The PDK used here is IHP SG13G2 with a modified .lib file: the timing, capacitance and power values were changed, while the .lef, .gds and wire RC files are unchanged. All results below are for the modified .lib, and differ from what the original PDK gives.

$ cat config.mk
export PLATFORM = ihp-sg13g2
export DESIGN_NAME = fetch_ctrl
export DESIGN_NICKNAME = d
export VERILOG_FILES = /design/src/rtl/fetch_ctrl.sv
export SDC_FILE = /design/constraint.sdc
export NUM_CORES = 1
export LEC_CHECK = 0
export CORE_ASPECT_RATIO = 0.75
export CORE_MARGIN = 20
export CORE_UTILIZATION = 62
export CTS_BUF_LIST = sg13g2_buf_4 sg13g2_buf_8
export DETAILED_ROUTE_END_ITERATION = 10
export DONT_BUFFER_PORTS = 1
export HOLD_SLACK_MARGIN = 0.05
export LIB_FILES = /design/modified/sg13g2_stdcell_typ_1p20V_25C.lib
export PLACE_DENSITY = 0.77
export REMOVE_ABC_BUFFERS = 1
export SYNTH_ARGS = -nofsm -noshare
export SYNTH_HDL_FRONTEND = slang
export SYNTH_SLANG_ARGS = --single-unit
$ cat constraint.sdc
create_clock -name clk -period 3.8 [get_ports clk]
set_input_delay 0.76 -clock clk [delete_from_list [all_inputs] [get_ports clk]]
set_output_delay 0.76 -clock clk [all_outputs]
set_load 0.01 [all_outputs]
$ cat src/rtl/fetch_ctrl.sv
// fetch_ctrl: owns the architectural PC, sequences imem req/gnt/rvalid fetches and holds the word for decode.
// Optional build macro FETCH_PERF_EN adds perf_fetched / perf_redirect event counters.
module fetch_ctrl #(
    parameter int             PCW      = 32,
    parameter logic [PCW-1:0] RESET_PC = 32'h0000_0000
) (
    input  logic           clk,
    input  logic           rst,
    output logic           imem_req,
    output logic [PCW-1:0] imem_addr,
    input  logic           imem_gnt,
    input  logic           imem_rvalid,
    input  logic [31:0]    imem_rdata,
    output logic           if_valid,
    output logic [31:0]    if_instr,
    output logic [PCW-1:0] if_pc,
    input  logic           id_ready,
    input  logic           redir_valid,
    input  logic [1:0]     redir_type,
    input  logic [PCW-1:0] redir_pc,
    input  logic [31:0]    redir_imm,
    input  logic           redir_zero
`ifdef FETCH_PERF_EN
    ,
    output logic [31:0]    perf_fetched,
    output logic [31:0]    perf_redirect
`endif
);

    typedef enum logic [1:0] {
        S_ISSUE = 2'b00,
        S_WAIT  = 2'b01,
        S_HOLD  = 2'b10
    } state_t;

    state_t         state;
    logic [PCW-1:0] pc;
    logic           kill;
    logic [PCW-1:0] target;
    logic           unused_imm_bits;

    function automatic logic [PCW-1:0] redirect_target(
        input logic [1:0]     rtype,
        input logic [PCW-1:0] rpc,
        input logic [31:0]    imm,
        input logic           zero
    );
        logic [PCW-1:0]        seq_pc;
        logic signed [PCW-1:0] br_off;
        seq_pc = rpc + PCW'(4);
        br_off = {{(PCW-16){imm[13]}}, imm[13:0], 2'b00};
        if (rtype == 2'b10)
            return {rpc[PCW-1:PCW-4], imm[25:0], 2'b00};
        else if (rtype == 2'b01 && zero)
            return seq_pc + br_off;
        else
            return seq_pc;
    endfunction

    assign target          = redirect_target(redir_type, redir_pc, redir_imm, redir_zero);
    assign imem_addr       = pc;
    assign unused_imm_bits = ^redir_imm[31:26];

    // ISSUE always spends one cycle with imem_req low before raising it, so a
    // redirect or a fresh entry never changes imem_addr under an asserted request.
    always_ff @(posedge clk) begin
        if (rst) begin
            state    <= S_ISSUE;
            pc       <= RESET_PC;
            kill     <= 1'b0;
            imem_req <= 1'b0;
            if_valid <= 1'b0;
            if_instr <= '0;
            if_pc    <= '0;
        end else begin
            case (state)
                S_ISSUE: begin
                    if (redir_valid) begin
                        pc       <= target;
                        imem_req <= 1'b0;
                        if (imem_req && imem_gnt) begin
                            state <= S_WAIT;
                            kill  <= 1'b1;
                        end
                    end else if (imem_req && imem_gnt) begin
                        imem_req <= 1'b0;
                        state    <= S_WAIT;
                    end else begin
                        imem_req <= 1'b1;
                    end
                end
                S_WAIT: begin
                    if (redir_valid) begin
                        pc <= target;
                        if (imem_rvalid) begin
                            kill  <= 1'b0;
                            state <= S_ISSUE;
                        end else begin
                            kill <= 1'b1;
                        end
                    end else if (imem_rvalid) begin
                        if (kill) begin
                            kill  <= 1'b0;
                            state <= S_ISSUE;
                        end else begin
                            if_instr <= imem_rdata;
                            if_pc    <= pc;
                            if_valid <= 1'b1;
                            pc       <= pc + PCW'(4);
                            state    <= S_HOLD;
                        end
                    end
                end
                S_HOLD: begin
                    if (redir_valid) begin
                        pc       <= target;
                        if_valid <= 1'b0;
                        state    <= S_ISSUE;
                    end else if (id_ready) begin
                        if_valid <= 1'b0;
                        state    <= S_ISSUE;
                    end
                end
                default: begin
                    state    <= S_ISSUE;
                    imem_req <= 1'b0;
                    if_valid <= 1'b0;
                    kill     <= 1'b0;
                end
            endcase
        end
    end

`ifdef FETCH_PERF_EN
    always_ff @(posedge clk) begin
        if (rst) begin
            perf_fetched  <= '0;
            perf_redirect <= '0;
        end else begin
            if (if_valid && id_ready && !redir_valid)
                perf_fetched <= perf_fetched + 32'd1;
            if (redir_valid && (redir_type == 2'b10 || (redir_type == 2'b01 && redir_zero)))
                perf_redirect <= perf_redirect + 32'd1;
        end
    end
`endif

endmodule

$ cat ihp-sg13g2_excerpts/config.mk
# From ihp-sg13g2/config.mk (excerpt)
# The design's config.mk overrides what is set with ?=.
export DONT_USE_CELLS += \
sg13g2_lgcp_1 \
sg13g2_sighold \
sg13g2_slgcp_1 \
sg13g2_dfrbp_2
export IO_PLACER_V ?= Metal2
export IO_PLACER_H ?= Metal3
export MIN_ROUTING_LAYER    ?= Metal2
export MAX_ROUTING_LAYER    ?= Metal5
$ cat ihp-sg13g2_excerpts/tech.lef
# From ihp-sg13g2/lef/sg13g2_tech.lef (excerpt)
LAYER Metal2
  TYPE ROUTING ;
  DIRECTION VERTICAL ;
  PITCH 0.48 ;
  WIDTH 0.20 ;
END Metal2
LAYER Metal3
  TYPE ROUTING ;
  DIRECTION HORIZONTAL ;
  PITCH 0.42 ;
  WIDTH 0.20 ;
END Metal3
LAYER Metal4
  TYPE ROUTING ;
  DIRECTION VERTICAL ;
  PITCH 0.48 ;
  WIDTH 0.20 ;
END Metal4
LAYER Metal5
  TYPE ROUTING ;
  DIRECTION HORIZONTAL ;
  PITCH 0.42 ;
  WIDTH 0.20 ;
END Metal5
# From ihp-sg13g2/lef/sg13g2_stdcell.lef (excerpt)
SITE CoreSite
  CLASS CORE ;
  SIZE 0.48 BY 3.78 ;
END CoreSite
$ cat ihp-sg13g2_excerpts/setRC.tcl
# From ihp-sg13g2/setRC.tcl (excerpt)
# Resistance in kohm and capacitance in pF, per um of wire. Final timing uses extracted values instead.
set_layer_rc -layer Metal2 -resistance 2.53519E-03 -capacitance 1.69121E-04
set_layer_rc -layer Metal3 -resistance 1.54329E-03 -capacitance 1.82832E-04
set_layer_rc -layer Metal4 -resistance 6.31424E-04 -capacitance 1.66454E-04
set_layer_rc -layer Metal5 -resistance 6.84051E-04 -capacitance 8.57431E-05
set_wire_rc -signal -resistance 2.07259E-03 -capacitance 1.73072E-04
set_wire_rc -clock -resistance 2.48603E-03 -capacitance 1.44812E-04
$ cat ihp-sg13g2_excerpts/modified/cells.lib
/* modified .lib (not the original values) */
/* Excerpt of the modified library that the flow read. It holds, for a selection of cell families,
   the type with the most instances after synthesis (run 1). Some cells of the worst setup path
   after synthesis (run 1) are included. Delay tables are given for some arcs of that path, cut to
   the rows and columns near its slews and loads. Where several tables fit an arc's edges, the
   slowest sets its delay; tables that set no delay on this path are left out. The other tables are
   samples, cut to their first index points. Everything else is left out. */
/* /design/modified/sg13g2_stdcell_typ_1p20V_25C.lib (modified) */
library (sg13g2_stdcell_typ_1p20V_25C) {
  delay_model : table_lookup;
  capacitive_load_unit (1,pf);
  leakage_power_unit : "1pW";
  time_unit : "1ns";
  voltage_unit : "1V";
  input_threshold_pct_fall : 50;
  input_threshold_pct_rise : 50;
  nom_voltage : 1.2;
  output_threshold_pct_fall : 50;
  output_threshold_pct_rise : 50;
  slew_lower_threshold_pct_fall : 20;
  slew_lower_threshold_pct_rise : 20;
  slew_upper_threshold_pct_fall : 80;
  slew_upper_threshold_pct_rise : 80;
  power_lut_template (POWER_7x7ds1) {
    variable_1 : input_transition_time;
    variable_2 : total_output_net_capacitance;
  }
  lu_table_template (TIMING_DELAY_7x7ds1) {
    variable_1 : input_net_transition;
    variable_2 : total_output_net_capacitance;
  }
  power_lut_template (passive_POWER_7x1ds1) {
    variable_1 : input_transition_time;
  }
  cell (sg13g2_a21oi_1) {
    area : 9.072;
    cell_leakage_power : 235.823;
    pin (Y) {
      direction : "output";
      function : "!((A1*A2)+B1)";
      max_capacitance : 0.3;
      internal_power () {
        related_pin : "B1";
        rise_power (POWER_7x7ds1) {
          index_1 ("0.0186, 0.0966, 0.174");
          index_2 ("0.001, 0.0234, 0.039");
          values ( \
            "0.00262369, 0.00314717, 0.00309888", \
            "0.00255414, 0.00285601, 0.0029122", \
            "0.00273431, 0.00276645, 0.00283607" \
          );
        }
      }
    }
    pin (A1) {
      direction : "input";
      capacitance : 0.00319476;
      rise_capacitance : 0.00316508;
      fall_capacitance : 0.00322444;
    }
    pin (A2) {
      direction : "input";
      capacitance : 0.00323246;
      rise_capacitance : 0.00328157;
      fall_capacitance : 0.00318335;
    }
    pin (B1) {
      direction : "input";
      capacitance : 0.00305099;
      rise_capacitance : 0.00312573;
      fall_capacitance : 0.00297626;
    }
  }
  cell (sg13g2_a221oi_1) {
    area : 14.5152;
    pin (Y) {
      direction : "output";
      function : "!((A1*A2)+(B1*B2)+C1)";
      max_capacitance : 0.3;
      timing () {
        related_pin : "B2";
        timing_sense : negative_unate;
        timing_type : combinational;
        when : "(A1 * !A2 * B1 * !C1)";
        cell_rise (TIMING_DELAY_7x7ds1) {
          index_1 ("0.0186, 0.0966, 0.174");
          index_2 ("0.001, 0.0234, 0.039");
          values ( \
            "0.12773, 0.365211, 0.528542", \
            "0.162158, 0.401732, 0.565459", \
            "0.187412, 0.433566, 0.597492" \
          );
        }
      }
    }
    pin (A1) {
      direction : "input";
      capacitance : 0.00314454;
      rise_capacitance : 0.00311773;
      fall_capacitance : 0.00317136;
    }
    pin (A2) {
      direction : "input";
      capacitance : 0.00318262;
      rise_capacitance : 0.00323381;
      fall_capacitance : 0.00313144;
    }
    pin (B1) {
      direction : "input";
      capacitance : 0.0031;
      rise_capacitance : 0.00309118;
      fall_capacitance : 0.00310882;
    }
    pin (B2) {
      direction : "input";
      capacitance : 0.00320183;
      rise_capacitance : 0.00327036;
      fall_capacitance : 0.0031333;
    }
    pin (C1) {
      direction : "input";
      capacitance : 0.00302725;
      rise_capacitance : 0.00310937;
      fall_capacitance : 0.00294514;
    }
  }
  cell (sg13g2_and2_1) {
    area : 9.072;
    cell_leakage_power : 299.99;
    pin (X) {
      direction : "output";
      function : "(A*B)";
      max_capacitance : 0.3;
      timing () {
        related_pin : "B";
        timing_sense : positive_unate;
        timing_type : combinational;
        cell_fall (TIMING_DELAY_7x7ds1) {
          index_1 ("0.0186, 0.0966");
          index_2 ("0.001, 0.0234");
          values ( \
            "0.100155, 0.192283", \
            "0.158706, 0.252678" \
          );
        }
      }
    }
    pin (A) {
      direction : "input";
      capacitance : 0.00177979;
      rise_capacitance : 0.00178106;
      fall_capacitance : 0.00177852;
    }
    pin (B) {
      direction : "input";
      capacitance : 0.00177528;
      rise_capacitance : 0.00181265;
      fall_capacitance : 0.00173792;
    }
  }
  cell (sg13g2_buf_1) {
    area : 7.2576;
    cell_leakage_power : 166.579;
    pin (X) {
      direction : "output";
      function : "A";
      max_capacitance : 0.3;
    }
    pin (A) {
      direction : "input";
      capacitance : 0.00172018;
      rise_capacitance : 0.00174247;
      fall_capacitance : 0.00169788;
    }
  }
  cell (sg13g2_buf_4) {
    area : 14.5152;
    pin (X) {
      direction : "output";
      function : "A";
      max_capacitance : 1.2;
      timing () {
        related_pin : "A";
        timing_sense : positive_unate;
        timing_type : combinational;
        cell_rise (TIMING_DELAY_7x7ds1) {
          index_1 ("0.0186, 0.0966");
          index_2 ("0.001, 0.0936, 0.156");
          values ( \
            "0.0666109, 0.137684, 0.179064", \
            "0.105808, 0.177993, 0.219158" \
          );
        }
      }
    }
    pin (A) {
      direction : "input";
      capacitance : 0.00281363;
      rise_capacitance : 0.00293299;
      fall_capacitance : 0.00269428;
    }
  }
  cell (sg13g2_dfrbpq_1) {
    area : 48.9888;
    cell_leakage_power : 878.088;
    pin (Q) {
      direction : "output";
      function : "IQ";
      max_capacitance : 0.3;
      timing () {
        related_pin : "CLK";
        timing_sense : non_unate;
        timing_type : rising_edge;
        cell_rise (TIMING_DELAY_7x7ds1) {
          index_1 ("0.0186, 0.0966, 0.174");
          index_2 ("0.001, 0.0234, 0.039");
          values ( \
            "0.24541, 0.347843, 0.415849", \
            "0.304396, 0.407732, 0.47592", \
            "0.344697, 0.447843, 0.516013" \
          );
        }
      }
    }
    pin (CLK) {
      direction : "input";
      capacitance : 0.00246502;
      rise_capacitance : 0.00264272;
      fall_capacitance : 0.00225769;
      internal_power () {
        rise_power (passive_POWER_7x1ds1) {
          index_1 ("0.0186, 0.0966, 0.174");
          values ( \
            "0.0110468, 0.0106605, 0.0106869" \
          );
        }
      }
    }
    pin (D) {
      direction : "input";
      capacitance : 0.00126346;
      rise_capacitance : 0.00125448;
      fall_capacitance : 0.00127245;
    }
    pin (RESET_B) {
      direction : "input";
      capacitance : 0.00452713;
      rise_capacitance : 0.00453597;
      fall_capacitance : 0.00451976;
    }
    ff (IQ,IQN) {
      clear : "RESET_B'";
      clocked_on : "CLK";
      next_state : "D";
    }
  }
  cell (sg13g2_inv_1) {
    area : 5.4432;
    cell_leakage_power : 172.629;
    pin (Y) {
      direction : "output";
      function : "!(A)";
      max_capacitance : 0.3;
      timing () {
        related_pin : "A";
        timing_sense : negative_unate;
        timing_type : combinational;
        cell_rise (TIMING_DELAY_7x7ds1) {
          index_1 ("0.0186, 0.0966");
          index_2 ("0.001, 0.0234");
          values ( \
            "0.0289962, 0.119705", \
            "0.0561651, 0.179604" \
          );
        }
      }
    }
    pin (A) {
      direction : "input";
      capacitance : 0.00309685;
      rise_capacitance : 0.00315274;
      fall_capacitance : 0.00304097;
    }
  }
  cell (sg13g2_mux2_1) {
    area : 18.144;
    cell_leakage_power : 359.655;
    pin (X) {
      direction : "output";
      function : "(!S*A0)+(S*A1)";
      max_capacitance : 0.3;
      timing () {
        related_pin : "S";
        timing_sense : negative_unate;
        timing_type : combinational;
        when : "(A0 * !A1)";
        cell_fall (TIMING_DELAY_7x7ds1) {
          index_1 ("0.0966, 0.174");
          index_2 ("0.001, 0.0234");
          values ( \
            "0.235629, 0.326056", \
            "0.264774, 0.35504" \
          );
        }
      }
    }
    pin (A0) {
      direction : "input";
      capacitance : 0.00275274;
      rise_capacitance : 0.00279478;
      fall_capacitance : 0.0027107;
    }
    pin (A1) {
      direction : "input";
      capacitance : 0.00285576;
      rise_capacitance : 0.00289763;
      fall_capacitance : 0.0028139;
    }
    pin (S) {
      direction : "input";
      capacitance : 0.00499981;
      rise_capacitance : 0.00504562;
      fall_capacitance : 0.00495399;
    }
  }
  cell (sg13g2_nand2_1) {
    area : 7.2576;
    cell_leakage_power : 122.681;
    pin (Y) {
      direction : "output";
      function : "!(A*B)";
      max_capacitance : 0.3;
      internal_power () {
        related_pin : "B";
        rise_power (POWER_7x7ds1) {
          index_1 ("0.0186, 0.0966, 0.174");
          index_2 ("0.001, 0.0234, 0.039");
          values ( \
            "0.00230178, 0.00247588, 0.00244675", \
            "0.00212177, 0.00231524, 0.00232138", \
            "0.00225905, 0.00224248, 0.00228626" \
          );
        }
      }
    }
    pin (A) {
      direction : "input";
      capacitance : 0.00202015;
      rise_capacitance : 0.00204935;
      fall_capacitance : 0.00199095;
    }
    pin (B) {
      direction : "input";
      capacitance : 0.00208468;
      rise_capacitance : 0.00216722;
      fall_capacitance : 0.00200214;
    }
  }
  cell (sg13g2_nand3b_1) {
    area : 12.7008;
    pin (Y) {
      direction : "output";
      function : "!(!A_N*B*C)";
      max_capacitance : 0.3;
      timing () {
        related_pin : "B";
        timing_sense : negative_unate;
        timing_type : combinational;
        cell_fall (TIMING_DELAY_7x7ds1) {
          index_1 ("0.0186, 0.0966, 0.174");
          index_2 ("0.001, 0.0234");
          values ( \
            "0.0984051, 0.336735", \
            "0.141799, 0.395393", \
            "0.171528, 0.44982" \
          );
        }
      }
    }
    pin (A_N) {
      direction : "input";
      capacitance : 0.00155579;
      rise_capacitance : 0.00157676;
      fall_capacitance : 0.00153481;
    }
    pin (B) {
      direction : "input";
      capacitance : 0.00208116;
      rise_capacitance : 0.00215515;
      fall_capacitance : 0.00200717;
    }
    pin (C) {
      direction : "input";
      capacitance : 0.00209289;
      rise_capacitance : 0.0021778;
      fall_capacitance : 0.00200797;
    }
  }
  cell (sg13g2_nor2_1) {
    area : 7.2576;
    cell_leakage_power : 207.309;
    pin (Y) {
      direction : "output";
      function : "!(A+B)";
      max_capacitance : 0.3;
    }
    pin (A) {
      direction : "input";
      capacitance : 0.00285824;
      rise_capacitance : 0.00283145;
      fall_capacitance : 0.00288503;
    }
    pin (B) {
      direction : "input";
      capacitance : 0.00274392;
      rise_capacitance : 0.0028132;
      fall_capacitance : 0.00267462;
    }
  }
  cell (sg13g2_nor3_2) {
    area : 16.3296;
    pin (Y) {
      direction : "output";
      function : "!(A+B+C)";
      max_capacitance : 0.6;
      timing () {
        related_pin : "A";
        timing_sense : negative_unate;
        timing_type : combinational;
        cell_rise (TIMING_DELAY_7x7ds1) {
          index_1 ("0.0186, 0.0966, 0.174");
          index_2 ("0.001, 0.0468, 0.078");
          values ( \
            "0.075406, 0.296474, 0.444775", \
            "0.102482, 0.326021, 0.474859", \
            "0.118557, 0.349497, 0.498378" \
          );
        }
      }
    }
    pin (A) {
      direction : "input";
      capacitance : 0.00541411;
      rise_capacitance : 0.00535228;
      fall_capacitance : 0.00547594;
    }
    pin (B) {
      direction : "input";
      capacitance : 0.00540669;
      rise_capacitance : 0.00540514;
      fall_capacitance : 0.00540823;
    }
    pin (C) {
      direction : "input";
      capacitance : 0.00523754;
      rise_capacitance : 0.00539856;
      fall_capacitance : 0.00507651;
    }
  }
  cell (sg13g2_o21ai_1) {
    area : 9.072;
    cell_leakage_power : 327.998;
    pin (Y) {
      direction : "output";
      function : "!((A1+A2)*B1)";
      max_capacitance : 0.3;
      timing () {
        related_pin : "A1";
        timing_sense : negative_unate;
        timing_type : combinational;
        cell_rise (TIMING_DELAY_7x7ds1) {
          index_1 ("0.0186, 0.0966, 0.174");
          index_2 ("0.001, 0.0234");
          values ( \
            "0.062831, 0.210209", \
            "0.0896274, 0.24067", \
            "0.107051, 0.266739" \
          );
        }
      }
    }
    pin (A1) {
      direction : "input";
      capacitance : 0.00323669;
      rise_capacitance : 0.00332561;
      fall_capacitance : 0.00314776;
    }
    pin (A2) {
      direction : "input";
      capacitance : 0.00320698;
      rise_capacitance : 0.00338644;
      fall_capacitance : 0.00302751;
    }
    pin (B1) {
      direction : "input";
      capacitance : 0.00308124;
      rise_capacitance : 0.00316764;
      fall_capacitance : 0.00299485;
    }
  }
  cell (sg13g2_or2_1) {
    area : 9.072;
    cell_leakage_power : 270.003;
    pin (X) {
      direction : "output";
      function : "(A+B)";
      max_capacitance : 0.3;
    }
    pin (A) {
      direction : "input";
      capacitance : 0.00182687;
      rise_capacitance : 0.00181988;
      fall_capacitance : 0.00183386;
    }
    pin (B) {
      direction : "input";
      capacitance : 0.00169987;
      rise_capacitance : 0.00173823;
      fall_capacitance : 0.0016615;
    }
  }
  cell (sg13g2_or3_1) {
    area : 12.7008;
    pin (X) {
      direction : "output";
      function : "(A+B+C)";
      max_capacitance : 0.3;
      timing () {
        related_pin : "A";
        timing_sense : positive_unate;
        timing_type : combinational;
        cell_fall (TIMING_DELAY_7x7ds1) {
          index_1 ("0.0186, 0.0966");
          index_2 ("0.001, 0.0234");
          values ( \
            "0.131635, 0.20583", \
            "0.158373, 0.232721" \
          );
        }
      }
    }
    pin (A) {
      direction : "input";
      capacitance : 0.00191973;
      rise_capacitance : 0.00192756;
      fall_capacitance : 0.00191191;
    }
    pin (B) {
      direction : "input";
      capacitance : 0.00187045;
      rise_capacitance : 0.00189764;
      fall_capacitance : 0.00184325;
    }
    pin (C) {
      direction : "input";
      capacitance : 0.00177828;
      rise_capacitance : 0.00184955;
      fall_capacitance : 0.00170702;
    }
  }
  cell (sg13g2_tiehi) {
    area : 7.2576;
    cell_leakage_power : 108.584;
    pin (L_HI) {
      direction : "output";
      function : "1";
    }
  }
  cell (sg13g2_xnor2_1) {
    area : 14.5152;
    cell_leakage_power : 562.877;
    pin (Y) {
      direction : "output";
      function : "!(A^B)";
      max_capacitance : 0.3;
    }
    pin (A) {
      direction : "input";
      capacitance : 0.00416012;
      rise_capacitance : 0.00418469;
      fall_capacitance : 0.00413556;
    }
    pin (B) {
      direction : "input";
      capacitance : 0.00376535;
      rise_capacitance : 0.00378111;
      fall_capacitance : 0.00374959;
    }
  }
  cell (sg13g2_xor2_1) {
    area : 14.5152;
    pin (X) {
      direction : "output";
      function : "(A^B)";
      max_capacitance : 0.3;
      timing () {
        related_pin : "B";
        timing_sense : non_unate;
        timing_type : combinational;
        cell_rise (TIMING_DELAY_7x7ds1) {
          index_1 ("0.0186, 0.0966, 0.174");
          index_2 ("0.001, 0.0234");
          values ( \
            "0.0529034, 0.192273", \
            "0.0805436, 0.226063", \
            "0.0963542, 0.254564" \
          );
        }
      }
    }
    pin (A) {
      direction : "input";
      capacitance : 0.0042515;
      rise_capacitance : 0.0043021;
      fall_capacitance : 0.00420089;
    }
    pin (B) {
      direction : "input";
      capacitance : 0.00380035;
      rise_capacitance : 0.00386041;
      fall_capacitance : 0.00374029;
    }
  }
}
The following results are with the modified .lib, not the original.
Use of the excerpt's cells after synthesis (run 1)
cells by type
  cell                           number  total area (µm²)
  nand2_1                        200     1451.5
  a21oi_1                        149     1351.7
  buf_1                          118     856.4
  o21ai_1                        105     952.6
  dfrbpq_1                       101     4947.9
  nor2_1                         82      595.1
  and2_1                         46      417.3
  inv_1                          33      179.6
  mux2_1                         27      489.9
  xnor2_1                        27      391.9
  or2_1                          23      208.7
  a221oi_1                       20      290.3
  xor2_1                         11      159.7
  nand3b_1                       8       101.6
  buf_4                          7       101.6
  or3_1                          7       88.9
  nor3_2                         3       49.0
  tiehi                          1       7.3
  types not in the excerpt (18)  260     2794.9
  total                          1228    15435.8

Slew, load and delay along the worst setup path after synthesis (run 1)
OpenSTA, ideal clock, no wires.

launch
  kind = input port to flip-flop
  arrival at the input port = 0.7600 ns

arc by arc
  cell      pins     edge in and out  input slew (ns)  fanout  output load (pF)  arc delay (ns)  arrival at the output (ns)
  buf_4     A -> X   rise -> rise     0.0000           7       0.0185            0.0706          0.8306
  nand4_1   C -> Y   rise -> fall     0.0329           1       0.0020            0.1602          0.9908
  buf_2     A -> X   fall -> fall     0.1117           6       0.0212            0.1220          1.1129
  nor3_2    A -> Y   fall -> rise     0.0445           7       0.0197            0.1749          1.2878
  nand3_1   B -> Y   rise -> fall     0.1733           1       0.0020            0.1803          1.4681
  buf_2     A -> X   fall -> fall     0.1070           4       0.0136            0.1108          1.5789
  xor2_1    B -> X   fall -> rise     0.0344           5       0.0126            0.1311          1.7100
  nand3b_1  B -> Y   rise -> fall     0.1396           1       0.0031            0.1835          1.8935
  a221oi_1  B1 -> Y  fall -> rise     0.1169           1       0.0033            0.1762          2.0696
  a221oi_1  B2 -> Y  rise -> fall     0.1345           1       0.0020            0.1126          2.1822
  buf_2     A -> X   fall -> fall     0.0866           6       0.0192            0.1105          2.2927
  and2_1    B -> X   fall -> fall     0.0411           2       0.0063            0.1390          2.4317
  a221oi_1  B2 -> Y  fall -> rise     0.0509           1       0.0050            0.1850          2.6168
  mux2_1    S -> X   rise -> fall     0.1587           1       0.0019            0.2627          2.8795
  or3_1     A -> X   fall -> fall     0.0447           1       0.0013            0.1415          3.0210

end of the path
  data arrival time = 3.0210 ns
  data required time = 3.6100 ns
  slack = 0.5891 ns

The following results are with the modified .lib, not the original.
==> results of run 1 <==
stage by stage:
step / cells / cell area [um2] / hold slack (ns) / setup slack, ns / setup TNS (ns)
final: 1295 / 16100 / 0.463 / 0.245 / 0
after global routing: 1295 / 16100 / 0.485 / 0.0115 / 0
after floorplan: 1180 / 14900 / 0.421 / -0.675 / -14.04
after global placement: 1267 / 15500 / 0.456 / 0.173 / 0
after detailed placement: 1267 / 15500 / 0.458 / 0.135 / 0
after CTS: 1295 / 16100 / 0.471 / 0.303 / 0
final cells by class:
cell class                 instances  area, um2  share of cell area [%]
multi-input combinational        945       9070                    56.2
sequential                       101       4950                    30.7
tie                              101        733                    4.55
timing repair buffer              87        633                    3.93
clock buffer                      28        561                    3.48
inverter                          33        180                    1.11
layer usage:
| layer | GRT usage [%] | wire length [um] |
|---|---|---|
| Metal2 | 30.7 | 18600 |
| Metal3 | 19.2 | 16200 |
| Metal4 | 0.0338 | 1520 |
| Metal5 | 0 | 5 |
synthesized netlist by cell type, types with 27 or more instances:
master	n	share of area, %
nor3_1	34	2.0
mux2_1	27	3.2
inv_1	33	1.2
a21oi_1	149	8.8
buf_1	118	5.5
o21ai_1	105	6.2
nand2_1	200	9.4
xnor2_1	27	2.5
dfrbpq_1	101	32
nor2_1	82	3.9
nand3_1	42	2.5
and2_1	46	2.7
a22oi_1	29	2.0
registers in the layout, summed over array words and instances (netlist names):
name	cells
if_instr	32
if_pc	32
if_valid	1
imem_addr	32
imem_req	1
kill	1
state	2
how the worst max path moves through the flow:
stage	from	end	slack (ns)
3_5_place_dp	redir_pc[5]	imem_addr[27]$_SDFFE_PP0P_	0.14
3_3_place_gp	redir_pc[5]	imem_addr[31]$_SDFFE_PP0P_	0.17
2_1_floorplan	redir_valid	imem_addr[22]$_SDFFE_PP0P_	-0.68
5_1_grt	redir_pc[5]	imem_addr[28]$_SDFFE_PP0P_	0.01
6_report	redir_pc[5]	imem_addr[27]$_SDFFE_PP0P_	0.25
4_1_cts	imem_addr[2]$_SDFFE_PP0P_	imem_addr[30]$_SDFFE_PP0P_	0.30
cells by family after synthesis:
| group | share of synthesized area [%] |
|---|---|
| muxes | 3.17 |
| buffers and inverters | 9.24 |
| DFF | 32.1 |
| AOI/OAI and AO/OA | 20.3 |
| and+or+nand+nor | 31.7 |
| xor gates and xnor gates | 3.57 |
| other | 0.0470 |
worst max-delay path, delay by kind of cell:
kind / cells / cell delay, ns
AO/OA/AOI/OAI: 3 / 0.52
multiplexers: 2 / 0.47
AND/OR/NAND/NOR: 5 / 1.09
XOR/XNOR: 1 / 0.36
buffers and inverters: 2 / 0.32
power groups by stage:
stage | Combinational [mW] | Clock [mW] | Sequential, mW
2_1_floorplan | 0.210 | 0 | 1.52
3_3_place_gp | 0.267 | 0 | 1.53
3_5_place_dp | 0.274 | 0 | 1.53
4_1_cts | 0.276 | 0.675 | 1.52
5_1_grt | 0.314 | 0.714 | 1.52
6_report | 0.283 | 0.668 | 1.52
==> flow_summary.yaml, run 1 <==
global_routing:
  grt_start_max_net_pins: 97
  grt_pass1_wl_mm: 56.3
  overflow: 0
  grtUsageTotal_pct: 12.2
  antenna_found_initial: 0
  grt_pass1_vias: 8173
timing:
  fin_crit_ns: 3.55
  maxSlewHeadroom_pct: 78.5
  drv_fanout: 1
  setup_violations: 0
  timing.final.crit_share_pct: 93.5
  finalHoldViolations: 0
  grt_setup_unrepaired: "no"
  slew_viol_final: 0
  worst_pin_slew_ns: 0.540
  fin_skew_ns: 0.00411
  fmax_mhz: 281
final_layout:
  layout_common_cells: "200 x nand2_1, 149 x a21oi_1, 105 x o21ai_1"
  fillerInstances: 1297
  final_core_util_pct: 67.0
  diodes: 0
  nets: 1391
  syn_to_final_growth_pct: 4.43
  layout_commonest_cell: "nand2_1"
  drive_gt1_share_pct: 3.09
clock_tree:
  htreeDepth: 4
  cts_root_buf: "buf_8"
  cts-hold-fix-buffers: 0
  clk_pin_slew_worst_paths_ns: 0.03
  tritoncts: "done"
  clk_latency_ns: 0.20
  clock_sinks: 101
  clk_path_buf_depth: 2
  cts_buffers: 17
  cts_setup_buffers: 0
  cts_resized: 0
setup_path:
  crit_required_ns: 3.80
  cp_max_fo: 8
  r2r_cells: 11
  rr_startpoint: "imem_addr[2]$_SDFFE_PP0P_"
  crit_chain: "nand4_1 -> buf_2 -> nor3_2 -> xnor2_1 -> nor2_1 -> a21oi_1 -> nand3_1 -> a221oi_1 -> buf_1 -> mux2_1 -> mux2_1 -> o21ai_1 -> and2_1"
  crit_path_end_kind: "register"
  worstPathArrival_ns: 3.56
  worst_setup_path_start_kind: "input pin"
  critPathMaxStageDelay_ns: 0.36
  crit_type: "input pin to register"
  reg2reg_to: "imem_addr[30]$_SDFFE_PP0P_"
  crit_top_cell: "mux2_1"
  reg2reg_slack_ns: 0.25
  cp_slowest_cell: "xnor2_1"
power:
  max-vdd-ir-drop_uv: 2660
  pwr_density_cell_nw_per_um2: 153
  pwr-share-clk_pct: 27.1
  p_int_mw: 2.02
  power_frac_comb_pct: 11.4
  swShare_pct: 17.9
  p_seq_share_pct: 61.5
  switchingPower_mw: 0.442
  power.leakage_nw: 1040
  power.total_mw: 2.47
die:
  initial_core_util_pct: 64.1
  die_height_um: 177
  io-pin-count: 203
  well_tap_count: 0
  num_rows: 35
  core_um2: 24100
  dieArea_um2: 39300
  die_w_um: 222
outcome:
  violations: "fanout limit"
  status: "finished with violations"
routing:
  drt_iter0_markers: 716
  drcViolationCount: 0
  drt_wl_total_mm: 36.3
  wl_per_cell_um: 28.1
  drtAntennaViolNets: 0
  dr_total_vias: 8516
  drtPass1Iterations: 4
  viasPerCell: 6.58
place:
  gp_congestion: 0.550
  port_buffers: 0
  place_hpwl_mm: 29.4
yosys:
  ys.flop_type: "dfrbpq_1"
  synth_cell_type_count: 36
  syn_avg_cell_area_um2: 12.6
  yosys_register_bits: 101
  synthCells: 1228
  ys_warn_count: 1
  syn-cell-area_um2: 15400
  seq_area_frac_synth_pct: 32.1
min_path:
  hold_depth: 2
  holdPathEnd: "kill$_SDFFE_PP0P_"
  holdCritStartpoint: "kill$_SDFFE_PP0P_"
  hold_path_class: "register to register"
flow_run:
  maxCapViolations: 0
Power figures use the tool's default switching activity.
==> inputs of run 2 (changes only) <==
--- a/config.mk
+++ b/config.mk
@@ -13,6 +13,7 @@
 export DONT_BUFFER_PORTS = 1
 export HOLD_SLACK_MARGIN = 0.05
 export LIB_FILES = /design/modified/sg13g2_stdcell_typ_1p20V_25C.lib
+export MAX_ROUTING_LAYER = Metal4
 export PLACE_DENSITY = 0.77
 export REMOVE_ABC_BUFFERS = 1
 export SYNTH_ARGS = -nofsm -noshare
The following results are with the modified .lib, not the original.
==> run 2 against run 1 <==
  * The flow still finishes with violations (fanout limit)
  * Clock skew about the same
  * Critical path depth unchanged
  * Utilization unchanged
  * Setup slack worse by 0.0086 ns
  * Final cell count unchanged
  * Via count up 0.18%
  * Clock power about the same
  * Routed wire length about the same
  * Largest cell class unchanged
==> flow_summary.yaml, run 2 (synthesized netlist as in run 1, its figures left out) <==
die:
  dieArea_um2: 39300
  io-pin-count: 203
  die_w_um: 222
  initial_core_util_pct: 64.1
  well_tap_count: 0
  num_rows: 35
  core_um2: 24100
  die_height_um: 177
power:
  max-vdd-ir-drop_uv: 2660
  power.leakage_nw: 1040
  switchingPower_mw: 0.439
  pwr-share-clk_pct: 27.0
  pwr_density_cell_nw_per_um2: 153
  p_seq_share_pct: 61.6
  swShare_pct: 17.8
  power_frac_comb_pct: 11.4
  p_int_mw: 2.03
clock_tree:
  cts-hold-fix-buffers: 0
  cts_setup_buffers: 0
  clk_path_buf_depth: 2
  tritoncts: "done"
  clk_pin_slew_worst_paths_ns: 0.03
  clk_latency_ns: 0.19
  cts_root_buf: "buf_8"
  clock_sinks: 101
  htreeDepth: 4
  cts_buffers: 17
global_routing:
  grtUsageTotal_pct: 16.8
  overflow: 0
  grtUsagemetal3_pct: 19.2
  grt_start_max_net_pins: 97
  gr-usage-metal2_pct: 30.7
  grt-busiest-layer: "Metal2"
  grt_pass1_vias: 8219
  antenna_found_initial: 0
  metal4_usage_pct: 0.0450
  grt_pass1_wl_mm: 56.5
timing:
  worst_pin_slew_ns: 0.543
  drv_fanout: 1
  finalHoldViolations: 0
  maxSlewHeadroom_pct: 78.3
  timing.final.crit_share_pct: 93.8
  fin_crit_ns: 3.56
  hold_ws_ns: 0.463
  fmax_mhz: 281
  setup_violations: 0
  slew_viol_final: 0
  grt_setup_unrepaired: "no"
  fin_skew_ns: 0.00366
final_layout:
  syn_to_final_growth_pct: 4.43
  drive_gt1_share_pct: 3.09
  nets: 1391
  layout_common_cells: "200 x nand2_1, 149 x a21oi_1, 105 x o21ai_1"
  diodes: 0
  fillerInstances: 1297
  layout_commonest_cell: "nand2_1"
  fin_area_um2: 16100
setup_path:
  crit_required_ns: 3.80
  crit_path_end_kind: "register"
  worstPathArrival_ns: 3.56
  worst_setup_path_start_kind: "input pin"
  cp_max_fo: 8
  crit_type: "input pin to register"
routing:
  drtPass1Iterations: 5
  drt_iter0_markers: 710
  dr_total_vias: 8531
  wl_per_cell_um: 28.1
  drtAntennaViolNets: 0
  viasPerCell: 6.59
  drcViolationCount: 0
  drt_wl_total_mm: 36.4
flow_run:
  maxCapViolations: 0
place:
  gp_congestion: 0.685
  place_area_um2: 15500
  port_buffers: 0
  place_hpwl_mm: 29.4
outcome:
  status: "finished with violations"
  violations: "fanout limit"
min_path:
  hold_path_class: "register to register"
run 2: cell counts in the layout (fill, tap and decap cells not counted):
No cell type changed its count.
run 2: metrics by stage:
stage                     TNS, ns  instances  worst slack (ns)  total power [mW]  util (%)
after floorplan            -14.04       1180            -0.675              1.73         -
after global placement          0       1267             0.173              1.80      64.6
after detailed placement        0       1267             0.135              1.81      64.6
final                           0       1295             0.237              2.47      67.0
after CTS                       0       1295             0.303              2.47      66.9
after global routing            0       1295            0.0116              2.55      67.0
run 2: path summary, 6_finish.rpt:
path                                                 from                         end  cells past startpoint  slack, ns
worst max-delay path                          redir_pc[5]  imem_addr[27]$_SDFFE_PP0P_                     13       0.24
worst min register to register          kill$_SDFFE_PP0P_           kill$_SDFFE_PP0P_                      2       0.46
worst min-delay path                    kill$_SDFFE_PP0P_           kill$_SDFFE_PP0P_                      2       0.46
worst max register to register  imem_addr[2]$_SDFFE_PP0P_  imem_addr[30]$_SDFFE_PP0P_                     11       0.28
run 2: repair_timing:
| item | in CTS | in global routing |
|---|---|---|
| endpoints found under the setup margin | 0 | 1 |
| resized for setup | 0 | 1 |
| hold endpoints to repair | 0 | 0 |
run 2: area by class of cell:
type                            instances  area (um2)  share of cell area, %
Clock buffer                           28         561                   3.48
Inverter                               33         180                   1.11
Multi-Input combinational cell        945        9070                   56.2
Sequential cell                       101        4950                   30.7
Tie cell                              101         733                   4.55
Timing Repair Buffer                   87         633                   3.93
run 2: worst max-delay path: stages:
cell      delay (ns)
nand4_1         0.15
buf_2           0.14
nor3_2          0.30
xnor2_1         0.36
nor2_1          0.16
a21oi_1         0.17
nand3_1         0.32
a221oi_1        0.27
buf_1           0.19
mux2_1          0.27
mux2_1          0.22
o21ai_1         0.09
and2_1          0.16
run 2: power by group through the flow:
| stage | registers [mW] | clock network, mW | logic (mW) |
|---|---|---|---|
| 3_5_place_dp | 1.53 | 0 | 0.274 |
| 5_1_grt | 1.52 | 0.715 | 0.314 |
| 6_report | 1.52 | 0.665 | 0.282 |
| 3_3_place_gp | 1.53 | 0 | 0.267 |
| 2_1_floorplan | 1.52 | 0 | 0.210 |
| 4_1_cts | 1.52 | 0.675 | 0.276 |
run 2: metal layers:
| metal | wire length (um) | vias to the layer above | share of wire, % |
|---|---|---|---|
| Metal3 | 16100 | 311 | 44 |
| Metal2 | 18600 | 3909 | 51 |
| Metal1 | - | 4311 | - |
| Metal5 | 0 | - | 0 |
| Metal4 | 1600 | 0 | 4.4 |
